## src/rtl/os_tx_scheduler.sv

```systemverilog
// Ordered-set transmit scheduler for link training: walks the Gen3 or Gen4
// ordered-set sequence, counting os_sent rising edges per phase, then holds DATA.
module os_tx_scheduler #(
    parameter int SLOS_REPS = 2,
    parameter int TS_REPS   = 16,
    parameter int TS4_REPS  = 16,
    parameter int TIMEOUT   = 4096
) (
    input  logic       fsm_clk,
    input  logic       rst,
    input  logic       start,
    input  logic       gen4,
    input  logic       abort,
    input  logic       os_sent,
    output logic [3:0] d_sel,
    output logic       busy,
    output logic       link_ready,
    output logic       err
);

    localparam logic [3:0] ST_SLOS1  = 4'd0;
    localparam logic [3:0] ST_SLOS2  = 4'd1;
    localparam logic [3:0] ST_G3_TS1 = 4'd2;
    localparam logic [3:0] ST_G3_TS2 = 4'd3;
    localparam logic [3:0] ST_G4_TS1 = 4'd4;
    localparam logic [3:0] ST_G4_TS2 = 4'd5;
    localparam logic [3:0] ST_G4_TS3 = 4'd6;
    localparam logic [3:0] ST_G4_TS4 = 4'd7;
    localparam logic [3:0] ST_DATA   = 4'd8;
    localparam logic [3:0] ST_IDLE   = 4'd9;
    localparam logic [3:0] ST_ERROR  = 4'd10;

    localparam logic [7:0]  SLOS_N  = (SLOS_REPS == 0) ? 8'd1 : 8'(SLOS_REPS);
    localparam logic [7:0]  TS_N    = (TS_REPS == 0)   ? 8'd1 : 8'(TS_REPS);
    localparam logic [7:0]  TS4_N   = (TS4_REPS == 0)  ? 8'd1 : 8'(TS4_REPS);
    localparam logic [12:0] WDOG_TO = 13'(TIMEOUT);

    logic [3:0]  state_q, state_d;
    logic [7:0]  evt_cnt_q, evt_cnt_d;
    logic [12:0] wdog_q, wdog_d;
    logic        os_sent_q;
    logic [3:0]  d_sel_q, d_sel_d;
    logic        busy_q, busy_d;
    logic        link_ready_q, link_ready_d;
    logic        err_q, err_d;
    logic        evt;

    function automatic logic [7:0] phase_target(input logic [3:0] s);
        case (s)
            ST_SLOS1, ST_SLOS2: phase_target = SLOS_N;
            ST_G4_TS4:          phase_target = TS4_N;
            default:            phase_target = TS_N;
        endcase
    endfunction

    function automatic logic [3:0] next_phase(input logic [3:0] s);
        case (s)
            ST_SLOS1:  next_phase = ST_SLOS2;
            ST_SLOS2:  next_phase = ST_G3_TS1;
            ST_G3_TS1: next_phase = ST_G3_TS2;
            ST_G4_TS1: next_phase = ST_G4_TS2;
            ST_G4_TS2: next_phase = ST_G4_TS3;
            ST_G4_TS3: next_phase = ST_G4_TS4;
            default:   next_phase = ST_DATA;
        endcase
    endfunction

    assign evt = os_sent & ~os_sent_q;

    always_comb begin
        // NOTE: every variable gets a default first so no path can infer a latch.
        state_d   = state_q;
        evt_cnt_d = evt_cnt_q;
        wdog_d    = wdog_q;

        case (state_q)
            ST_IDLE, ST_ERROR: begin
                if (start) state_d = gen4 ? ST_G4_TS1 : ST_SLOS1;
            end
            ST_DATA: ;
            default: begin
                // An event beats a simultaneous watchdog expiry.
                if (evt) begin
                    wdog_d = '0;
                    if (evt_cnt_q + 8'd1 == phase_target(state_q))
                        state_d = next_phase(state_q);
                    else
                        evt_cnt_d = evt_cnt_q + 8'd1;
                end else if (wdog_q >= WDOG_TO) begin
                    state_d = ST_ERROR;
                end else begin
                    wdog_d = wdog_q + 13'd1;
                end
            end
        endcase

        if (abort) state_d = ST_IDLE;

        if (state_d != state_q) begin
            evt_cnt_d = '0;
            wdog_d    = '0;
        end

        // Outputs are decoded from the next state so the registered copies track state_q.
        busy_d       = (state_d <= ST_G4_TS4);
        link_ready_d = (state_d == ST_DATA);
        err_d        = (state_d == ST_ERROR);
        d_sel_d      = (state_d <= ST_DATA) ? state_d : 4'hF;
    end

    always_ff @(posedge fsm_clk) begin
        // NOTE: non-blocking assignments keep every flop sampling pre-edge values.
        if (rst) begin
            state_q      <= ST_IDLE;
            evt_cnt_q    <= '0;
            wdog_q       <= '0;
            os_sent_q    <= 1'b0;
            d_sel_q      <= 4'hF;
            busy_q       <= 1'b0;
            link_ready_q <= 1'b0;
            err_q        <= 1'b0;
        end else begin
            state_q      <= state_d;
            evt_cnt_q    <= evt_cnt_d;
            wdog_q       <= wdog_d;
            os_sent_q    <= os_sent;
            d_sel_q      <= d_sel_d;
            busy_q       <= busy_d;
            link_ready_q <= link_ready_d;
            err_q        <= err_d;
        end
    end

    assign d_sel      = d_sel_q;
    assign busy       = busy_q;
    assign link_ready = link_ready_q;
    assign err        = err_q;

endmodule

```

## config.mk

```make
export PLATFORM = ihp-sg13g2
export DESIGN_NAME = os_tx_scheduler
export DESIGN_NICKNAME = d
export VERILOG_FILES = /design/src/rtl/os_tx_scheduler.sv
export SDC_FILE = /design/constraint.sdc
export NUM_CORES = 1
export LEC_CHECK = 0
export CORE_MARGIN = 20
export CORE_UTILIZATION = 40
export DETAILED_ROUTE_END_ITERATION = 10
export DONT_BUFFER_PORTS = 1
export PLACE_DENSITY_LB_ADDON = 0.08
export SLEW_MARGIN = 10
export SYNTH_ARGS = -nofsm -noshare
export SYNTH_HDL_FRONTEND = slang
export SYNTH_SLANG_ARGS = --single-unit
```

## constraint.sdc

```tcl
create_clock -name fsm_clk -period 1.7 [get_ports fsm_clk]
set_input_delay 0.255 -clock fsm_clk [delete_from_list [all_inputs] [get_ports fsm_clk]]
set_output_delay 0.255 -clock fsm_clk [all_outputs]
set_load 0.005 [all_outputs]
```

==> results of run 1 <==
## kinds of logic after synthesis
group                     Yosys count  share of synthesized area, %
AOI/OAI and AO/OA                  40                          11.4
buffers and inverters              17                          4.71
other                               1                         0.200
and+or+nand+nor                   121                          31.4
xor gates and xnor gates           19                          7.62
DFF                                33                          44.6
## synth_stat cells (4+ instances only)
| cell | instances |
|---|---|
| dfrbpq_1 | 33 |
| nor2_1 | 30 |
| nand2_1 | 18 |
| a21oi_1 | 14 |
| nand3_1 | 14 |
| o21ai_1 | 11 |
| inv_1 | 10 |
| xor2_1 | 10 |
| xnor2_1 | 9 |
| nor2_2 | 8 |
| nand3b_1 | 7 |
| nand4_1 | 7 |
| nor3_1 | 7 |
| a22oi_1 | 6 |
| a21o_1 | 5 |
| nand2b_1 | 5 |
| and4_1 | 4 |
| buf_8 | 4 |
| nor2b_1 | 4 |
## power groups by stage
stage                logic, W  registers, W  clock network [W]
floorplan           0.0000908       0.00107                  0
global route         0.000120       0.00106           0.000467
detailed placement   0.000103       0.00108                  0
CTS                  0.000104       0.00106           0.000423
finish               0.000106       0.00106           0.000409
global placement     0.000104       0.00108                  0
## state kept, by name, summed over array words and instances, names as in the netlist
| register | flops |
|---|---|
| link_ready | 1 |
| err | 1 |
| os_sent_q | 1 |
| busy | 1 |
| wdog_q | 13 |
| state_q | 4 |
| evt_cnt_q | 8 |
| d_sel | 4 |
## worst max-delay path: cells and delay by family, from the launching register on
family / cells / cell delay (ps)
compound gates: 2 / 260
buf+inv: 1 / 150
flops: 1 / 260
simple gates: 5 / 740
## final cells by class
cell class | instances | area, um2
Sequential cell | 33 | 1620
Fill cell | 532 | 4580
Tie cell | 33 | 240
Multi-Input combinational cell | 180 | 1830
Clock buffer | 9 | 131
Timing Repair Buffer | 10 | 81.6
Clock inverter | 7 | 38.1
Inverter | 10 | 54.4
## worst paths after layout
kind / startpoint / end / slack, ps / cells after the start
worst max-delay path: evt_cnt_q[1] / link_ready / 170 / 8
worst min-delay path: rst / os_sent_q / 70 / 1
worst min register to register: wdog_q[11] / wdog_q[11] / 320 / 2
worst max register to register: evt_cnt_q[1] / link_ready / 170 / 8
## per-stage QoR
step	TNS (ps)	cells	instance area (um2)
after floorplan	0	263	3850
after global placement	0	266	3810
after detailed placement	0	266	3810
after CTS	0	282	3980
after global routing	-74.9	282	3990
final	0	282	3990
## routing by layer
metal	up-vias	GRT usage (%)	share of wire, %
Metal5	-	0	0
Metal4	0	0	1.6
Metal3	27	8.36	48
Metal2	755	11.5	50
Metal1	893	-	-
## cell usage in the layout (no fill, tap or decap), drive strengths merged
cell	instances
tiehi	33
and2	2
or3	1
dfrbpq	33
nand3b	7
xnor2	9
nand4	7
nor2	38
nand2	19
buf	19
xor2	10
a221oi	2
and3	2
and4	4
or4	2
nor2b	5
o21ai	11
nor3	8
or2	3
a22oi	6
a21o	6
a21oi	15
nor4	4
nand3	14
nand2b	5
inv	17
## what timing repair did
item                       4_1_cts  5_1_grt
setup buffers                    0        0
setup endpoints to repair        0       12
resized for setup                0        5
==> metrics.csv, run 1 <==
stage,metric,value,unit
grt,vias in the first global route,1696,
power,sw frac,17.9,%
sta,pins over their fanout limit,0,
placement,PortBufs,0,
yosys,commonest register cell after synthesis,dfrbpq_1,
yosys,mean area per synthesized cell,15.7,um2
cts,H-tree lvl count,3,
setup_path,Worst path max stage delay,260,ps
floorplan,Die X,135,um
detailed_routing,WL per Instance,21.2,um
cts,CTS buffer count,9,
yosys,Mapped Area,3620,um2
detailed_routing,WL Metal2,3010,um
power,pwr/cell area,396,nW/um2
power,net switching power,0.000282,W
grt,Tot GR Track Use,4.87,%
job,Maximum Capacitance Violations,0,
setup_path,CP arrival,1640,ps
floorplan,I/O pin count,13,
yosys,"flops & latches, synth",33,
sta,Worst Skew,4.42,ps
yosys,Unique masters post-synth,34,
cts,Clock Pin Slew Worst Setup and Hold Paths,40,ps
detailed_routing,vias,1675,
sta,worst slew pin tran,286,ps
setup_path,crit-path cells,and4_2 -> o21ai_1 -> a221oi_1 -> buf_2 -> nor3_1 -> nor4_2 -> nand4_1 -> nor2_1,
setup_path,"Req. time, crit path",1800,ps
power,Max VDD drop,2940,uV
floorplan,Die Y,135,um
floorplan,Site Rows,24,
power,Combinational Power Share,6.7,%
yosys,Synth area leader,dfrbpq_1,
yosys,"top cells by area, synth","dfrbpq_1 (45%), nor2_1 (6.0%), xor2_1 (4.0%)",
cts,Longest Clk Path Bufs,2,
power,Power Total,0.00158,W
grt,remaining global-route overflow,0,
detailed_routing,Routed WL,5980,um
final_layout,Final #Nets,283,
setup_path,Worst path slowest cell,dfrbpq_1,
cts,CTS tree,built,
detailed_routing,TritonRoute pass-1 iters,4,
floorplan,Starting Density,42.2,%
detailed_routing,vias per cell,5.94,
detailed_routing,WL Metal4,96,um
sta,fin crit share,90.1,%
sta,setup violators final,0,
yosys,post-synthesis sequential area ratio,44.6,%
sta,worst setup margin,168,ps
final_layout,layout overhead on the synthesized area,10.3,%
sta,final hold slack,74.4,ps
setup_path,Worst setup SP type,flop,
detailed_routing,Remaining DRCs,0,
setup_path,crit end category,flop,
power,P_int,0.00130,W
yosys,Ys Warns,1,
floorplan,n_taps,0,
cts,hold buffers post-CTS,0,
sta,Slew headroom,88.6,%
setup_path,CP Max Fanout,6,
cts,"Clk Latency, worst-skew pair",230,ps
grt,wire length of the first global-routing pass,9630,um
floorplan,die area,18300,um2
grt,largest net degree at the start of global routing,10,
cts,CTS sink cnt,33,
final_layout,Final Core Density,46.6,%
placement,Routability Congestion,0.453,
power,LEAKAGE,296,nW
detailed_routing,starting DRC count in detailed routing,95,
setup_path,critical path class,reg -> reg,
sta,f_max,0.653,GHz
placement,HPWL after detailed placement,4470,um
sta,endpoints failing hold,0,
cts,Root Buffer,buf_4,
yosys,top-area cell type share of the netlist area,44.6,%
final_layout,share of post-route cells with drive strength above 1,9.93,%
power,sequential share of power,67.4,%
grt,initial antenna violation count,0,
detailed_routing,Metal3 WL,2870,um
final_layout,Ant. Diodes,0,
sta,crit path time final,1530,ps
detailed_routing,ANT nets after route,0,
status,outcome,completed,
yosys,cells after synthesis,231,
floorplan,Std-Cell Core Area,8580,um2
power,clock network power share,25.9,%
placement,pre-CTS setup slack,138,ps
sta,pins over their slew limit,0,
min_path,Min-Delay Path Class,in -> reg,
Note: power is estimated with default switching activity, not from simulation.
==> inputs of run 2 (changes only) <==
Settings changed: GPL_TIMING_DRIVEN from default to 0.
==> run 2 against run 1 <==
Against the previous run:
- first-iteration DRC count is 12% lower
- clock skew is 1.3 ps higher
- cell area is 5.3% higher
- critical path depth is 5 higher
- critical path type unchanged
- count of clock-buffer cells in the layout stayed put
==> metrics.csv, run 2 (same netlist as run 1, synthesis figures left out) <==
stage,metric,value,unit,change
status,outcome,completed,,
cts,Clock Pin Slew Worst Setup and Hold Paths,40,ps,about the same
detailed_routing,WL Metal2,3120,um,+3.4%
detailed_routing,vias per cell,5.72,,-3.6%
setup_path,critical path class,reg -> reg,,
sta,pins over their fanout limit,0,,unchanged
setup_path,CP arrival,1700,ps,+60 ps
detailed_routing,vias,1677,,+0.12%
sta,Worst Skew,5.73,ps,+1.31 ps
final_layout,Non-Filler Instances,293,,+3.9%
cts,hold buffers post-CTS,0,,unchanged
cts,CTS buffer count,9,,unchanged
detailed_routing,starting DRC count in detailed routing,84,,-12%
detailed_routing,Remaining DRCs,0,,unchanged
detailed_routing,WL Metal4,92,um,-4.2%
grt,largest net degree at the start of global routing,9,,-1
grt,remaining global-route overflow,0,,unchanged
cts,CTS sink cnt,33,,unchanged
final_layout,register area,1620,um2,unchanged
detailed_routing,Metal3 WL,2820,um,-1.8%
final_layout,"most common cell after layout, fill and taps aside",tiehi,,
floorplan,I/O pin count,13,,unchanged
min_path,hold path depth,1,,unchanged
sta,f_max,0.629,GHz,-3.7%
sta,worst setup margin,110,ps,-58.1 ps
final_layout,Top reg by flops,wdog_q,,
grt,Tot GR Track Use,5.03,%,+0.16 points
detailed_routing,TritonRoute pass-1 iters,4,,unchanged
placement,HPWL after detailed placement,4520,um,+1.1%
sta,endpoints failing hold,0,,unchanged
min_path,Min-Delay Path Class,in -> reg,,
power,net switching power,0.000286,W,+1.4%
grt,vias in the first global route,1729,,+1.9%
grt,initial antenna violation count,0,,unchanged
setup_path,CP Max Fanout,8,,+2
floorplan,die area,18300,um2,unchanged
placement,PortBufs,0,,unchanged
sta,fin crit share,93.5,%,+3.4 points
detailed_routing,Routed WL,6030,um,+0.75%
cts,Root Buffer,buf_4,,
power,P_int,0.00132,W,+1.4%
floorplan,n_taps,0,,unchanged
setup_path,"Req. time, crit path",1810,ps,about the same
floorplan,Site Rows,24,,unchanged
power,Combinational Power Share,8.3,%,+1.6 points
floorplan,Std-Cell Core Area,8580,um2,unchanged
final_layout,Final Core Density,49.0,%,+2.5 points
cts,H-tree lvl count,3,,unchanged
sta,pins over their slew limit,0,,unchanged
floorplan,Die Y,135,um,unchanged
final_layout,Ant. Diodes,0,,unchanged
floorplan,Die X,135,um,unchanged
power,pwr/cell area,381,nW/um2,-3.7%
sta,crit path time final,1590,ps,+58.1 ps
sta,TNS Setup,0,ps,unchanged
sta,worst slew pin tran,263,ps,-23.2 ps
setup_path,worst reg-to-reg path cell count,13,,+5
job,Maximum Capacitance Violations,0,,unchanged
final_layout,share of post-route cells with drive strength above 1,11.6,%,+1.7 points
power,sw frac,17.9,%,about the same
final_layout,Multi-input gate area,1830,um2,+0.20%
power,sequential share of power,66.3,%,-1.1 points
detailed_routing,ANT nets after route,0,,unchanged
final_layout,layout overhead on the synthesized area,16.1,%,
final_layout,Final #Nets,294,,+3.9%
final_layout,Fill cells,533,,+0.19%
final_layout,max FFs per register,13,,unchanged
detailed_routing,WL per Instance,20.6,um,-3.0%
grt,wire length of the first global-routing pass,9910,um,+3.0%
final_layout,biggest regs,"wdog_q x13, evt_cnt_q x8",,
setup_path,FF-to-FF Start,state_q[3],,
placement,Post-Place Cells,270,,+1.5%
setup_path,crit end category,flop,,
cts,"Clk Latency, worst-skew pair",230,ps,about the same
setup_path,CP startpoint,state_q[3],,
placement,pre-CTS setup slack,-574,ps,-712 ps
sta,Slew headroom,89.5,%,+0.93 points
setup_path,reg2reg end,wdog_q[12],,
cts,CTS tree,built,,
placement,dpl cell area,3900,um2,+2.4%
setup_path,"reg-to-reg slack, setup",110,ps,-60 ps
power,Max VDD drop,4910,uV,+67%
setup_path,Worst setup SP type,flop,,
floorplan,Starting Density,42.2,%,unchanged
grt,Metal3 Use GR,8.11,%,-0.26 points
power,LEAKAGE,286,nW,-3.4%
setup_path,CP Capture Point,wdog_q[12],,
final_layout,cell area after layout,4210,um2,+5.3%
cts,Longest Clk Path Bufs,2,,unchanged
grt,GRT Metal2 Usage,12.6,%,+1.1 points
grt,Most Crowded Layer GR,Metal2,,
sta,setup violators final,0,,unchanged
grt,Metal4 Use GR,0,%,unchanged
power,clock network power share,25.4,%,-0.5 points
sta,RSZ-0062 raised after global routing,false,,
final_layout,most frequent cells in the layout,"tiehi (33), dfrbpq_1 (32), nor2_1 (30)",,
placement,Routability Congestion,0.453,,unchanged
-- run 2: cell count changes in the layout (fill, tap and decap cells not counted), sizes merged --
| cell | delta |
|---|---|
| buf | +11 |
-- run 2: layout make-up --
type	instances	share of cell area, %
Tie cell	33	5.69
Clock buffer	9	3.11
Multi-Input combinational cell	180	43.6
Sequential cell	33	38.5
Inverter	10	1.29
Buffer	7	2.76
Timing Repair Buffer	14	4.14
Clock inverter	7	0.906
-- run 2: worst max-delay path, cell delays in order, from the launching register on --
cell,delay [ps]
dfrbpq_2,190
buf_8,80
buf_8,80
nor3_2,110
nand4_1,120
a221oi_1,210
and2_1,150
buf_8,80
buf_8,70
nand3b_1,100
nand3_1,90
buf_8,90
buf_1,70
a21oi_2,30
-- run 2: what timing repair did --
item	4_1_cts	5_1_grt
setup buffers	5	2
gates cloned	0	0
resized for setup	6	8
pin swaps	4	6
endpoints found under the setup margin	24	21
-- run 2: worst min path at each step --
stage          startpoint          to  slack, ps
2_1_floorplan  wdog_q[11]  wdog_q[11]        290
3_3_place_gp          rst   os_sent_q        310
3_5_place_dp          rst   os_sent_q        310
4_1_cts               rst   os_sent_q         70
5_1_grt               rst   os_sent_q         50
6_report              rst   os_sent_q         80
-- run 2: power groups by stage --
stage	logic, W	registers [W]	clock network [W]
finish	0.000133	0.00106	0.000407
floorplan	0.0000908	0.00107	0
detailed placement	0.000115	0.00108	0
CTS	0.000122	0.00106	0.000425
global route	0.000148	0.00106	0.000464
global placement	0.000113	0.00108	0
-- run 2: through the flow --
stage / total power, W / hold slack [ps]
6_report: 0.00160 / 75.9
3_3_place_gp: 0.00119 / 313
2_1_floorplan: 0.00116 / 294
5_1_grt: 0.00167 / 48.4
4_1_cts: 0.00161 / 68.0
3_5_place_dp: 0.00119 / 313
-- run 2: per-layer routing --
| metal | share of wire, % | vias up |
|---|---|---|
| Metal5 | 0 | - |
| Metal4 | 1.5 | 0 |
| Metal3 | 47 | 29 |
| Metal2 | 52 | 732 |
| Metal1 | - | 916 |
==> inputs of run 3 (changes only) <==
--- a/config.mk
+++ b/config.mk
@@ -12,5 +12,4 @@
 export GPL_TIMING_DRIVEN = 0
 export PLACE_DENSITY_LB_ADDON = 0.08
-export SLEW_MARGIN = 10
 export SYNTH_ARGS = -nofsm -noshare
 export SYNTH_HDL_FRONTEND = slang
==> constraint.sdc (replaced) <==
create_clock -name fsm_clk -period 1.7 [get_ports fsm_clk]
set_input_delay 0.085 -clock fsm_clk [delete_from_list [all_inputs] [get_ports fsm_clk]]
set_output_delay 0.085 -clock fsm_clk [all_outputs]
set_load 0.005 [all_outputs]
==> run 3 against run 2 <==
Against the previous run:
- fmax hardly changed
- clock skew hardly changed
- final cell count is 0.68% higher
- power is 0.28% higher
- first-iteration DRC count is 11% lower
- worst hold slack worse by 28 ps
- sequential share of layout area is 0.30 points lower
- wire length is 1.1% higher
==> metrics.csv, run 3 (same netlist as run 1, synthesis figures left out) <==
stage,metric,value,unit,change
floorplan,Std-Cell Core Area,8580,um2,unchanged
job,Maximum Capacitance Violations,0,,unchanged
setup_path,critical path class,reg -> reg,,
detailed_routing,Routed WL,6090,um,+1.1%
sta,final hold slack,47.6,ps,-28.3 ps
setup_path,crit-path cells,buf_8 -> buf_8 -> nor3_2 -> nand4_1 -> a221oi_1 -> and2_1 -> buf_8 -> buf_8 -> nand3b_1 -> nand3_1 -> buf_8 -> buf_1 -> a21oi_2,,
sta,worst setup margin,110,ps,-0.594 ps
min_path,Min-Delay Path Class,in -> reg,,
setup_path,Worst path max stage delay,210,ps,about the same
grt,Tot GR Track Use,5.07,%,+0.040 points
sta,pins over their fanout limit,0,,unchanged
setup_path,family with the most delay on the worst path,simple AND/OR/NAND/NOR gates,,
floorplan,Site Rows,24,,unchanged
min_path,hold_sp,rst,,
final_layout,Ant. Diodes,0,,unchanged
grt,initial antenna violation count,0,,unchanged
detailed_routing,vias,1681,,+0.24%
status,outcome,completed,,
sta,Worst Skew,5.75,ps,+0.0174 ps
sta,f_max,0.629,GHz,about the same
power,Max VDD drop,4910,uV,about the same
placement,PortBufs,0,,unchanged
placement,pre-CTS setup slack,-574,ps,unchanged
cts,CTS sink cnt,33,,unchanged
detailed_routing,WL per Instance,20.6,um,+0.38%
cts,Clock Pin Slew Worst Setup and Hold Paths,40,ps,about the same
setup_path,crit end category,flop,,
final_layout,biggest regs,"wdog_q x13, evt_cnt_q x8",,
power,LEAKAGE,285,nW,-0.41%
detailed_routing,Remaining DRCs,0,,unchanged
detailed_routing,TritonRoute pass-1 iters,4,,unchanged
setup_path,CP arrival,1700,ps,about the same
floorplan,I/O pin count,13,,unchanged
sta,Slew headroom,89.5,%,unchanged
sta,RSZ-0062 raised after global routing,false,,
floorplan,Die Y,135,um,unchanged
grt,remaining global-route overflow,0,,unchanged
sta,worst slew pin tran,263,ps,unchanged
floorplan,die area,18300,um2,unchanged
sta,endpoints failing hold,0,,unchanged
grt,largest net degree at the start of global routing,9,,unchanged
sta,fin crit share,93.5,%,about the same
placement,HPWL after detailed placement,4520,um,unchanged
setup_path,CP bufs+invs,6,,unchanged
power,pwr/cell area,379,nW/um2,-0.49%
cts,Root Buffer,buf_4,,
final_layout,Final #Nets,296,,+0.68%
final_layout,share of post-route cells with drive strength above 1,11.5,%,-0.079 points
grt,wire length of the first global-routing pass,10000,um,+0.95%
final_layout,Top reg by flops,wdog_q,,
setup_path,"reg-to-reg slack, setup",110,ps,about the same
sta,crit path time final,1590,ps,+0.594 ps
grt,vias in the first global route,1745,,+0.93%
setup_path,"Req. time, crit path",1810,ps,about the same
setup_path,FF-to-FF Start,state_q[3],,
setup_path,crit-path most repeated cell,buf_8,,
final_layout,max FFs per register,13,,unchanged
cts,"Clk Latency, worst-skew pair",230,ps,about the same
setup_path,Worst path slowest cell,a221oi_1,,
setup_path,Worst setup SP type,flop,,
cts,CTS buffer count,9,,unchanged
cts,Longest Clk Path Bufs,2,,unchanged
cts,H-tree lvl count,3,,unchanged
detailed_routing,vias per cell,5.70,,-0.44%
placement,Routability Congestion,0.453,,unchanged
detailed_routing,ANT nets after route,0,,unchanged
setup_path,CP Max Fanout,8,,unchanged
floorplan,n_taps,0,,unchanged
final_layout,layout overhead on the synthesized area,17.0,%,
sta,setup violators final,0,,unchanged
floorplan,Die X,135,um,unchanged
final_layout,most frequent cells in the layout,"tiehi (33), dfrbpq_1 (32), nor2_1 (30)",,
detailed_routing,starting DRC count in detailed routing,75,,-11%
sta,pins over their slew limit,0,,unchanged
cts,CTS tree,built,,
sta,TNS Setup,0,ps,unchanged
final_layout,"most common cell after layout, fill and taps aside",tiehi,,
floorplan,Starting Density,42.2,%,unchanged
setup_path,CP startpoint,state_q[3],,
## run 3: changes by cell type in the layout (fill, tap and decap cells not counted), sizes merged
cell and delta:
dlygate4sd3 +2
## run 3: final timing paths
path / end / cells past startpoint
worst max-delay path: wdog_q[12] / 13
worst min-delay path: d_sel[3] / 2
worst max register to register: wdog_q[12] / 13
worst min register to register: wdog_q[11] / 2
## run 3: where the power goes
part / internal [W] / total (W) / switching [W]
Sequential: 0.00105 / 0.00106 / 0.00000793
Combinational: 0.0000574 / 0.000136 / 0.0000788
Clock: 0.000206 / 0.000408 / 0.000202
## run 3: per-layer routing
layer	track usage, %	wire length, um	vias to the layer above
Metal2	12.7	3170	732
Metal5	0	0	-
Metal3	8.13	2830	29
Metal4	0	96	0
Metal1	-	-	920
## run 3: area by class of cell
| type | instances | area [um2] |
|---|---|---|
| clock buffers | 9 | 131 |
| plain buffers | 7 | 116 |
| clock inverters | 7 | 38.1 |
| repair buffers | 16 | 207 |
| multi-input cells | 180 | 1830 |
| fillers | 530 | 4340 |
| tie cells | 33 | 240 |
| flip-flops and latches | 33 | 1620 |
| inverters | 10 | 54.4 |
## run 3: what timing repair did
action	in CTS	in global routing
resized for setup	6	8
endpoints found under the setup margin	24	21
hold buffers	2	0
pin swaps	4	6
hold endpoints to repair	4	0
setup buffers	5	2
## run 3: stage by stage
stage	total power, W	instances	cell area, um2	utilization (%)
global placement	0.00119	263	3850	44.9
floorplan	0.00116	263	3850	-
CTS	0.00161	293	4170	48.6
detailed placement	0.00119	270	3900	45.5
global route	0.00168	295	4240	49.4
finish	0.00161	295	4240	49.4
